File: src/rtl/psram_quad_writer.sv
// psram_quad_writer: QSPI Quad Write (opcode CMD_WR) frame generator.
// Takes one 1/2/4-byte write request and sends it to the PSRAM pins as
// command, 24-bit address and data, with sck = HCLK/2.
// Optional macro PSRAM_WR_QPI_EN: the device is in QPI mode, so the command
// goes out as two nibbles instead of eight serial bits on dout[0].
// Back-to-back timing: ce_n stays high exactly CEN_GAP cycles between frames.
// busy drops in the last of those cycles so that a waiting start is captured
// there and the next frame starts right when the gap has elapsed.
module psram_quad_writer #(
  parameter logic [7:0]  CMD_WR  = 8'h38,
  parameter int unsigned CEN_GAP = 2
) (
  input  logic        HCLK,
  input  logic        HRESET,
  input  logic        start,
  input  logic [23:0] addr,
  input  logic [31:0] data,
  input  logic [1:0]  size,
  output logic        busy,
  output logic        done,
  output logic        sck,
  output logic        ce_n,
  output logic [3:0]  dout,
  output logic [3:0]  douten
);

  typedef enum logic [2:0] {IDLE, CMD, ADDR, DATA, STOP, GAP} state_t;

`ifdef PSRAM_WR_QPI_EN
  localparam logic       CMD_SERIAL = 1'b0;
  localparam logic [4:0] CMD_LEN    = 5'd2;
`else
  localparam logic       CMD_SERIAL = 1'b1;
  localparam logic [4:0] CMD_LEN    = 5'd8;
`endif
  // ce_n-high cycles still to come after the done cycle
  localparam logic [3:0] GAP_LAST = 4'(CEN_GAP - 1);

  state_t      state_q, state_d;
  logic [63:0] sr_q, sr_d;       // symbols not yet driven, MSB first
  logic [4:0]  cnt_q, cnt_d;     // sck periods left in the current phase
  logic [4:0]  dlen_q, dlen_d;   // data phase length in sck periods (2N)
  logic [3:0]  gap_q, gap_d;
  logic        busy_q, busy_d;
  logic        done_q, done_d;
  logic        sck_q, sck_d;
  logic        ce_n_q, ce_n_d;
  logic [3:0]  dout_q, dout_d;
  logic [3:0]  douten_q, douten_d;
  logic [63:0] load;
  logic        emit;

  // Next-state and next-output computation for the frame sequencer
  always_comb begin
    state_d  = state_q;
    sr_d     = sr_q;
    cnt_d    = cnt_q;
    dlen_d   = dlen_q;
    gap_d    = gap_q;
    busy_d   = busy_q;
    done_d   = 1'b0;
    sck_d    = 1'b0;
    ce_n_d   = ce_n_q;
    dout_d   = dout_q;
    douten_d = douten_q;
    emit     = 1'b0;
    // data bytes are reordered so lane 0 leaves first, high nibble first
    load = {CMD_WR, addr, data[7:0], data[15:8], data[23:16], data[31:24]};

    case (state_q)
      CMD, ADDR, DATA: begin
        if (!sck_q) begin
          sck_d = 1'b1;
        end else if (cnt_q != 5'd0) begin
          cnt_d = cnt_q - 5'd1;
          emit  = 1'b1;
        end else if (state_q == CMD) begin
          state_d = ADDR;
          cnt_d   = 5'd5;
          emit    = 1'b1;
        end else if (state_q == ADDR) begin
          state_d = DATA;
          cnt_d   = dlen_q - 5'd1;
          emit    = 1'b1;
        end else begin
          // last sck high phase done: release the device this cycle
          state_d  = STOP;
          ce_n_d   = 1'b1;
          douten_d = 4'h0;
          dout_d   = 4'h0;
          done_d   = 1'b1;
          gap_d    = GAP_LAST;
          busy_d   = (GAP_LAST != 4'd0);
        end
      end
      default: begin
        ce_n_d   = 1'b1;
        douten_d = 4'h0;
        dout_d   = 4'h0;
        if (gap_q != 4'd0) begin
          gap_d   = gap_q - 4'd1;
          busy_d  = (gap_q != 4'd1);
          state_d = GAP;
        end else begin
          busy_d  = 1'b0;
          state_d = IDLE;
        end
        if (start && !busy_q) begin
          state_d  = CMD;
          busy_d   = 1'b1;
          ce_n_d   = 1'b0;
          douten_d = 4'hF;
          gap_d    = 4'd0;
          cnt_d    = CMD_LEN - 5'd1;
          case (size)
            2'd0:    dlen_d = 5'd2;
            2'd1:    dlen_d = 5'd4;
            default: dlen_d = 5'd8;
          endcase
          if (CMD_SERIAL) begin
            dout_d = {3'b000, load[63]};
            sr_d   = {load[62:0], 1'b0};
          end else begin
            dout_d = load[63:60];
            sr_d   = {load[59:0], 4'h0};
          end
        end
      end
    endcase

    // new symbol goes out on the sck falling edge only
    if (emit) begin
      if (CMD_SERIAL && state_d == CMD) begin
        dout_d = {3'b000, sr_q[63]};
        sr_d   = {sr_q[62:0], 1'b0};
      end else begin
        dout_d = sr_q[63:60];
        sr_d   = {sr_q[59:0], 4'h0};
      end
    end
  end

  // State and registered pin outputs; reset aborts any frame immediately
  always_ff @(posedge HCLK) begin
    if (HRESET) begin
      state_q  <= IDLE;
      sr_q     <= '0;
      cnt_q    <= '0;
      dlen_q   <= '0;
      gap_q    <= '0;
      busy_q   <= 1'b0;
      done_q   <= 1'b0;
      sck_q    <= 1'b0;
      ce_n_q   <= 1'b1;
      dout_q   <= 4'h0;
      douten_q <= 4'h0;
    end else begin
      state_q  <= state_d;
      sr_q     <= sr_d;
      cnt_q    <= cnt_d;
      dlen_q   <= dlen_d;
      gap_q    <= gap_d;
      busy_q   <= busy_d;
      done_q   <= done_d;
      sck_q    <= sck_d;
      ce_n_q   <= ce_n_d;
      dout_q   <= dout_d;
      douten_q <= douten_d;
    end
  end

  assign busy   = busy_q;
  assign done   = done_q;
  assign sck    = sck_q;
  assign ce_n   = ce_n_q;
  assign dout   = dout_q;
  assign douten = douten_q;

endmodule

File: config.mk
export PLATFORM = asap7
export DESIGN_NAME = psram_quad_writer
export DESIGN_NICKNAME = d
export VERILOG_FILES = /design/src/rtl/psram_quad_writer.sv
export SDC_FILE = /design/constraint.sdc
export NUM_CORES = 1
export LEC_CHECK = 0
export BUFFER_PORTS_ARGS = -buffer_cell BUFx2_ASAP7_75t_R
export CAP_MARGIN = 20
export CORE_MARGIN = 2
export CORE_UTILIZATION = 51
export CORNER = BC
export CTS_CLUSTER_DIAMETER = 20
export DETAILED_ROUTE_END_ITERATION = 10
export PLACE_DENSITY = 0.73
export SLEW_MARGIN = 20
export SYNTH_ARGS = -nofsm -noshare
export SYNTH_HDL_FRONTEND = slang
export SYNTH_SLANG_ARGS = --single-unit
File: constraint.sdc
# times in ps, capacitances in fF
create_clock -name HCLK -period 375 [get_ports HCLK]
set_clock_uncertainty 20 [all_clocks]
set_input_delay 112.5 -clock HCLK [delete_from_list [all_inputs] [get_ports HCLK]]
set_output_delay 112.5 -clock HCLK [all_outputs]
set_load 3 [all_outputs]
* After elaboration in Yosys (flattened, before gate mapping) *
Index checks and enable logic that the tools add are counted.

storage, ports and cells
  register bits after elaboration = 93
  output and inout bits = 12
  logic and storage cells = 99

cells by class
  eq/ne operators = 16
  muxes and demuxes = 50
  bitwise logic cells = 2
  add/subtract/negate cells = 3
  reductions and logical operators = 17

operators with widths
  operator                                                                  count
  64-bit two-way mux                                                        4
  4-bit two-way mux                                                         16
  5-bit two-way mux                                                         6
  3-bit two-way mux                                                         7
  1-bit two-way mux                                                         16
  3-bit inequality test (second input constant)                             4
  2-bit inequality test (second input constant)                             5
  5-bit by 1-bit subtractor with 5-bit output (second input constant)       2
  4-bit one-hot mux with 2 select lines                                     1
  4-bit AND reduction                                                       2
  3-bit by 1-bit equality test with 1-bit output (second input constant)    2
  3-bit by 2-bit equality test with 1-bit output (second input constant)    2
  5-bit AND reduction                                                       1
  5-bit nonzero test                                                        1
  5-bit OR reduction                                                        1
  4-bit by 1-bit inequality test with 1-bit output (second input constant)  1
  4-bit inequality test (second input constant)                             1
  2-bit AND reduction                                                       2
  2-bit nonzero test                                                        2
  4-bit nonzero test                                                        1
  4-bit by 1-bit subtractor with 4-bit output (second input constant)       1
  3-bit AND reduction                                                       1
  3-bit nonzero test                                                        1
  3-bit OR reduction                                                        1
  other kinds (6)                                                           7

* Depth between registers and ports, before layout *
Gate-level depths: netlist of the first run.

  word-level depth = 9
  mapped depth = 8
  depth with buffers taken out = 5

* Worst setup path before layout of the first run *
Ideal clock, no wire load.

  path kind = input port to flip-flop
  from = input start
  to = register sr_q[5]
  setup slack = 93.8 ps
  setup time = 10.1 ps
  cell stages on the path = 6
  arrival = 251.1 ps
  cell sequence = AOI221x1 > AO221x1 > BUFx2 > BUFx2 > OR4x1 > OA211x2

between the ends
  cells in the longest elaborated chain, start to end = 6
  elaborated cells on any way between the ends = 8
  those cells by class = eq/ne (1); mux (4); reduce/logical (3)

ends and longest elaborated chain
  what                                            line  source
  start: declaration                              15    input logic start,
  1-bit logical AND (*)                           108   if (start && !busy_q) begin
  3-bit two-way mux                               108
  3-bit two-way mux                               70    case (state_q)
  3-bit by 1-bit equality test with 1-bit output  133   if (CMD_SERIAL && state_d == CMD) begin
  64-bit two-way mux                              133
  64-bit two-way mux                              132   if (emit) begin
  end signal: assignment                          159   sr_q <= sr_d;
  end: declaration                                40    logic [63:0] sr_q, sr_d;

Every way passes the cells marked *; elsewhere a longest branch is shown, timed or not.
A chain may end at the register's enable or synchronous reset.

* Worst setup path after layout of the first run *
  from = register cnt_q[0]
  to = register sr_q[21]

between the ends
  cells in the longest elaborated chain, start to end = 7
  elaborated cells on any way between the ends = 13
  those cells by class = eq/ne (2); mux (8); reduce/logical (3)

ends and longest elaborated chain
  what                                            line  source
  start: declaration                              41    logic [4:0] cnt_q, cnt_d;
  start signal: assignment                        160   cnt_q <= cnt_d;
  5-bit nonzero test (*)                          74    end else if (cnt_q != 5'd0) begin
  3-bit two-way mux                               74
  3-bit two-way mux                               72    if (!sck_q) begin
  3-bit two-way mux                               70
  3-bit by 1-bit equality test with 1-bit output  133
  64-bit two-way mux                              133
  64-bit two-way mux                              132

Marked as above.

==> metrics.md, run 1 <==
| Metric | Value |
|---|---|
| Worst slew pin tran | 178 ps |
| M2 wire length | 699 um |
| Post-Syn Area | 78.5 sq um |
| Post-synth cell types | 30 |
| Status | finished, final reports clean |
| RSZ-0062 raised after global routing | false |
| GP Congestion | 0.558 |
| Starting Density | 0.525 |
| Adder-cell share of the synthesized area | 0 |
| Reg2Reg Launch Point | cnt_q[0] |
| Crit path DAT | 354 ps |
| CP max FO | 63 |
| Cells after synthesis | 678 |
| Count leader, synth | AO21x1 |
| Worst EP required | 402 ps |
| Power Total | 1.63 mW |
| Switching Fraction | 0.375 |
| H-tree lvl count | 3 |
| Post-DP HPWL | 1160 um |
| Clock Tree Root | BUFx4 |
| Net Count, Synth | 739 |
| Largest family of logic cells by synthesized area | compound AO/OA/AOI/OAI gates |
| Final setup vio count | 0 |
| CTS Sinks | 87 |
| Final WL | 1810 um |
| Share of cells above drive strength 1 | 0.257 |
| Async S/R FF share, synth | 0 |
| Clock insertion delay at the later pin of the skew report | 49 ps |
| Resize count post-CTS | 0 |
| DR iter-0 viols | 228 |
| Tcrit/Tclk final | 0.871 |
| Largest net degree at the start of global routing | 64 |
| Fmax | 3.06 GHz |
| Max Buffers Root-to-Sink | 2 |
| Final WS setup | 48.2 ps |
| Nets | 767 |
| Slew margin rel. | 0.445 |
| Number of global-route vias before repair | 5803 |
| Cell row count | 45 |
| Simple-Gate Fraction of Synth Area | 0.195 |
| Routed vias/inst | 7.93 |
| Worst setup EP type | flip-flop |
| Internal | 1.02 mW |
| Residual DRC | 0 |
| Mean Syn Cell Area | 0.116 sq um |
| Placed cell areas | 82.6 sq um |
| Worst Hold Path EP | gap_q[3] |
| Hold/Removal Path Class | reg -> reg |
| Crit path largest cell delay | 56 ps |
| Final Instance Area | 84.2 sq um |
| Pwr dens | 19300 nW/um^2 |
| Sequential element share of the synthesized area | 0.323 |
| Top post-synthesis cells by area | DFFHQNx1 32%, AO21x1 13%, AO32x1 8.8% |
| Worst r2r path cells | 6 |
| LEAKAGE | 52.0 nW |
| Postcts setup bufs | 0 |
| R2R setup slack | 48 ps |
| Crit-path cells | AND5x2 > AND3x1 > NOR2x2 > BUFx3 > OA21x2 > AO32x1 |
| TritonRoute pass-1 iters | 4 |
| Synth warn | 1 |
| DR WL M3 | 828 um |
| Top post-synthesis cells by count | 114 x AO21x1, 87 x DFFHQNx1, 81 x INVx1 |
| Worst setup path class | reg -> reg |
| Die area | 269 sq um |
| Via count | 6327 |
| Global-route wire length before repair | 2820 um |
| IO Port Bufs | 72 |
| Critical path startpoint category | flip-flop |
| Dominant synthesized flop cell | DFFHQNx1 |
| Wire per inst | 2.26 um |
| Max VDD drop | 4.68 mV |
| M4 wire length | 207 um |
| Area of the core | 150 sq um |
| CTS tree | done |
| Post-synth top area share | 0.323 |
| Xor and xnor area share after synthesis | 0.00613 |
| R2R Path End | sr_q[21] |
| Seq pwr share | 0.337 |
| Worst-path clk slew | 19 ps |
| Hold path startpoint | gap_q[3] |
| Antenna diodes | 0 |
| Combinational share of power | 0.527 |
| TNS Setup | 0 ps |
| ANT nets after route | 0 |
| Area delta synth->final | 7.21% |
| Die W | 16.4 um |
| Area leader, netlist | DFFHQNx1 |
| Dpl ws | 64.2 ps |
| Psw | 0.610 mW |
| Final hold violation count | 0 |
| CTS Hold Bufs | 0 |
| Minimum clock period | 327 ps |
| Die Y | 16.4 um |
| Synth Register Bits | 87 |
| Clock buffer count from CTS | 9 |
| Slowest-stage cell, CP | DFFHQNx1 |
| Clock power frac | 0.135 |
| Worst Hold Depth | 1 |
| Fin. max-slew vios | 0 |
| Gr ovfl total | 0 |
| GR Util All Layers | 0.0796 |
| Max_cap viols | 0 |
| Top-Level Pins | 73 |
| Complex-gate fraction of the synthesized area | 0.359 |
[cells in the final DEF, fill, tap and decap left out, drive strengths merged, types with 4 or more instances in the layout]
cell and n:
AOI211 6, INV 81, OA21 53, BUF 103, OA211 6, OAI21 4, NAND2 69, OR4 5
AND4 8, AO32 59, AND3 5, OR3 62, AOI21 11, AO221 4, AO21 114, DFFHQN 87
AND2 10, AOI221 7
[worst max path at each step]
stage	startpoint	end	slack, ps	cells after the start
2_1_floorplan	start	sr_q[5]	94	6
3_3_place_gp	start	sr_q[9]	68	7
3_5_place_dp	cnt_q[0]	sr_q[27]	64	6
4_1_cts	cnt_q[0]	sr_q[20]	67	6
5_1_grt	cnt_q[0]	sr_q[10]	48	6
6_report	cnt_q[0]	sr_q[21]	48	6
[worst max-delay path: cells and delay by family (launching register included)]
kind | cells | cell delay (ps)
compound gates | 2 | 57
buf+inv | 1 | 43
flops | 1 | 56
simple gates | 3 | 103
[power by group through the flow]
stage          clock network [mW]  registers [mW]  logic [mW]
6_report                    0.220           0.549       0.858
5_1_grt                     0.229           0.554       0.888
4_1_cts                     0.220           0.549       0.847
3_5_place_dp                    0           0.563       0.844
3_3_place_gp                    0           0.562       0.837
2_1_floorplan                   0           0.553       0.784
[logic make-up after synthesis]
family                 Yosys count
AO/OA/AOI/OAI                  266
XOR/XNOR                         3
buffers and inverters          154
flip-flops                      87
AND/OR/NAND/NOR                168
[sequential cells by signal (all words and copies together) (netlist names)]
| register | cells |
|---|---|
| sr_q | 63 |
| cnt_q | 5 |
| dout | 4 |
| gap_q | 4 |
| dlen_q | 3 |
| state_q | 3 |
| busy | 1 |
| ce_n | 1 |
| done | 1 |
| douten | 1 |
| sck | 1 |
[per-stage QoR]
| stage | util | std cells | hold WS [ps] |
|---|---|---|---|
| 5_1_grt | 0.563 | 798 | 23.9 |
| 3_3_place_gp | 0.552 | 785 | 20.2 |
| 2_1_floorplan | - | 678 | 18.9 |
| 3_5_place_dp | 0.552 | 785 | 20.9 |
| 4_1_cts | 0.563 | 798 | 21.0 |
| 6_report | 0.563 | 798 | 21.1 |
[layer usage]
layer,vias to the layer above,GRT usage,share of wire
M6,0,0,0
M7,-,0,0
M1,2454,-,-
M3,448,0.148,0.46
M5,0,0.0280,0.039
M2,3376,0.190,0.39
M4,49,0.0225,0.11
[final cells by class]
| type | count | area [sq um] |
|---|---|---|
| inverter | 81 | 3.54 |
| sequential | 87 | 25.4 |
| fill | 799 | 65.4 |
| tap | 90 | 2.62 |
| timing repair buffer | 90 | 7.12 |
| clock buffer | 13 | 1.57 |
| multi-input combinational | 437 | 43.9 |
Power figures use the tool's default switching activity.
==> run 2, diff against run 1 <==
Settings changed: REMOVE_ABC_BUFFERS set to 1.
==> metrics.md, run 2 (same netlist as run 1, synthesis figures left out) <==
| Metric | Value |
|---|---|
| Die area | 269 sq um |
| Worst setup EP type | flip-flop |
| Worst Hold Path EP | sck |
| Cell row count | 45 |
| Worst Hold Depth | 1 |
| H-tree lvl count | 3 |
| Largest regs | sr_q x63, cnt_q x5 |
| DR iter-0 viols | 223 |
| Max Buffers Root-to-Sink | 2 |
| TritonRoute pass-1 iters | 4 |
| Final setup vio count | 0 |
| Slew margin rel. | 0.379 |
| Minimum clock period | 315 ps |
| Crit path largest cell delay | 56 ps |
| Worst slew pin tran | 199 ps |
| CP max FO | 59 |
| Crit-path cells | AND5x2 > AND3x1 > BUFx3 > NOR2x2 > AND2x2 > AO32x1 |
| Wire per inst | 2.19 um |
| Residual DRC | 0 |
| Status | finished, final reports clean |
| Share of cells above drive strength 1 | 0.257 |
| CTS Hold Bufs | 0 |
| Worst setup path class | reg -> reg |
| Clock Tree Root | BUFx4 |
| Final Instance Area | 84.0 sq um |
| Worst r2r path cells | 6 |
| Commonest cells after routing, fill and taps aside | 113 x AO21x1, 87 x DFFHQNx1, 81 x INVx1, 73 x BUFx2, 69 x NAND2x1 |
| IO Port Bufs | 72 |
| Clock buffer count from CTS | 9 |
| Largest net degree at the start of global routing | 64 |
| R2R setup slack | 60 ps |
| Worst-path clk slew | 21 ps |
| Commonest non-fill, non-tap cell in the layout | AO21x1 |
| Via count | 6307 |
| Worst EP required | 403 ps |
| Slowest-stage cell, CP | DFFHQNx1 |
| GP Congestion | 0.539 |
| Gr ovfl total | 0 |
| Tcrit/Tclk final | 0.840 |
| Placed cell areas | 82.4 sq um |
| CTS Sinks | 87 |
| Largest register FFs | 63 |
| Starting Density | 0.525 |
| Hold/Removal Path Class | reg -> reg |
| Clock insertion delay at the later pin of the skew report | 49 ps |
| R2R Path End | cnt_q[3] |
| LEAKAGE | 51.8 nW |
| Die Y | 16.4 um |
| Critical path origin | cnt_q[0] |
| Crit path DAT | 343 ps |
| Hold path startpoint | sck |
| Routed vias/inst | 7.90 |
| Fmax | 3.17 GHz |
| Max VDD drop | 4.93 mV |
| Resize count post-CTS | 0 |
| Max_cap viols | 0 |
| Post-DP HPWL | 1110 um |
| Postcts setup bufs | 0 |
| Layout Utilization | 0.561 |
| Die W | 16.4 um |
| Top-Level Pins | 73 |
| Number of global-route vias before repair | 5778 |
| Critical path startpoint category | flip-flop |
| ANT nets after route | 0 |
| Area of the core | 150 sq um |
| Final hold violation count | 0 |
| Nets | 764 |
| GR Util All Layers | 0.0779 |
| RSZ-0062 raised after global routing | false |
| Global-route wire length before repair | 2780 um |
| Antenna diodes | 0 |
| Fin. max-slew vios | 0 |
| Final WL | 1750 um |
| Pwr dens | 19300 nW/um^2 |
| Reg2Reg Launch Point | cnt_q[0] |
| CTS tree | done |
| Area delta synth->final | 6.93% |
| Top reg by flops | sr_q |
-- run 2: changes by cell type in the layout (fill, tap and decap cells not counted) --
cell	delta
BUFx12	-2
BUFx6f	+2
INVx3	+4
INVx5	+1
BUFx3	-5
-- run 2: how the worst max path moves through the flow --
stage / end / slack [ps] / depth (start not counted)
global placement: sr_q[47] / 61 / 7
finish: cnt_q[3] / 60 / 6
detailed placement: sr_q[39] / 58 / 7
floorplan: sr_q[5] / -100 / 5
global route: cnt_q[3] / 65 / 6
CTS: sr_q[39] / 79 / 7
-- run 2: where the power goes --
group	internal (mW)	switching, mW
Clock	0.0750	0.129
Sequential	0.483	0.0640
Combinational	0.443	0.427
Total	1.00	0.619
-- run 2: worst max-delay path, delay by kind of cell, from the launching register on --
kind,cells,cell delay [ps]
and+or+nand+nor,4,120
DFF,1,56
AOI/OAI and AO/OA,1,53
buffers and inverters,1,22
-- run 2: metal layers --
metal | wire (um) | vias up | GRT usage
M7 | 0 | - | 0
M6 | 2 | 0 | 0
M5 | 64 | 2 | 0.0215
M4 | 190 | 58 | 0.0274
M3 | 848 | 441 | 0.154
M2 | 642 | 3355 | 0.175
M1 | - | 2451 | -
-- run 2: cell type report --
| cell class | instances | area, sq um |
|---|---|---|
| Fill cell | 816 | 65.6 |
| Multi-Input combinational cell | 437 | 43.9 |
| Sequential cell | 87 | 25.4 |
| Timing Repair Buffer | 87 | 6.97 |
| Inverter | 81 | 3.54 |
| Tap cell | 90 | 2.62 |
| Clock buffer | 11 | 1.11 |
| Clock inverter | 5 | 0.394 |
-- run 2: per-stage QoR --
step	setup WS (ps)	hold WS [ps]	setup TNS, ps	total power, mW	std cells
floorplan	-99.9	18.4	-5655	1.35	605
global placement	60.8	20.6	0	1.40	782
detailed placement	58.4	22.0	0	1.41	782
CTS	79.0	22.4	0	1.60	798
global route	64.8	24.2	0	1.66	798
finish	59.9	21.8	0	1.62	798
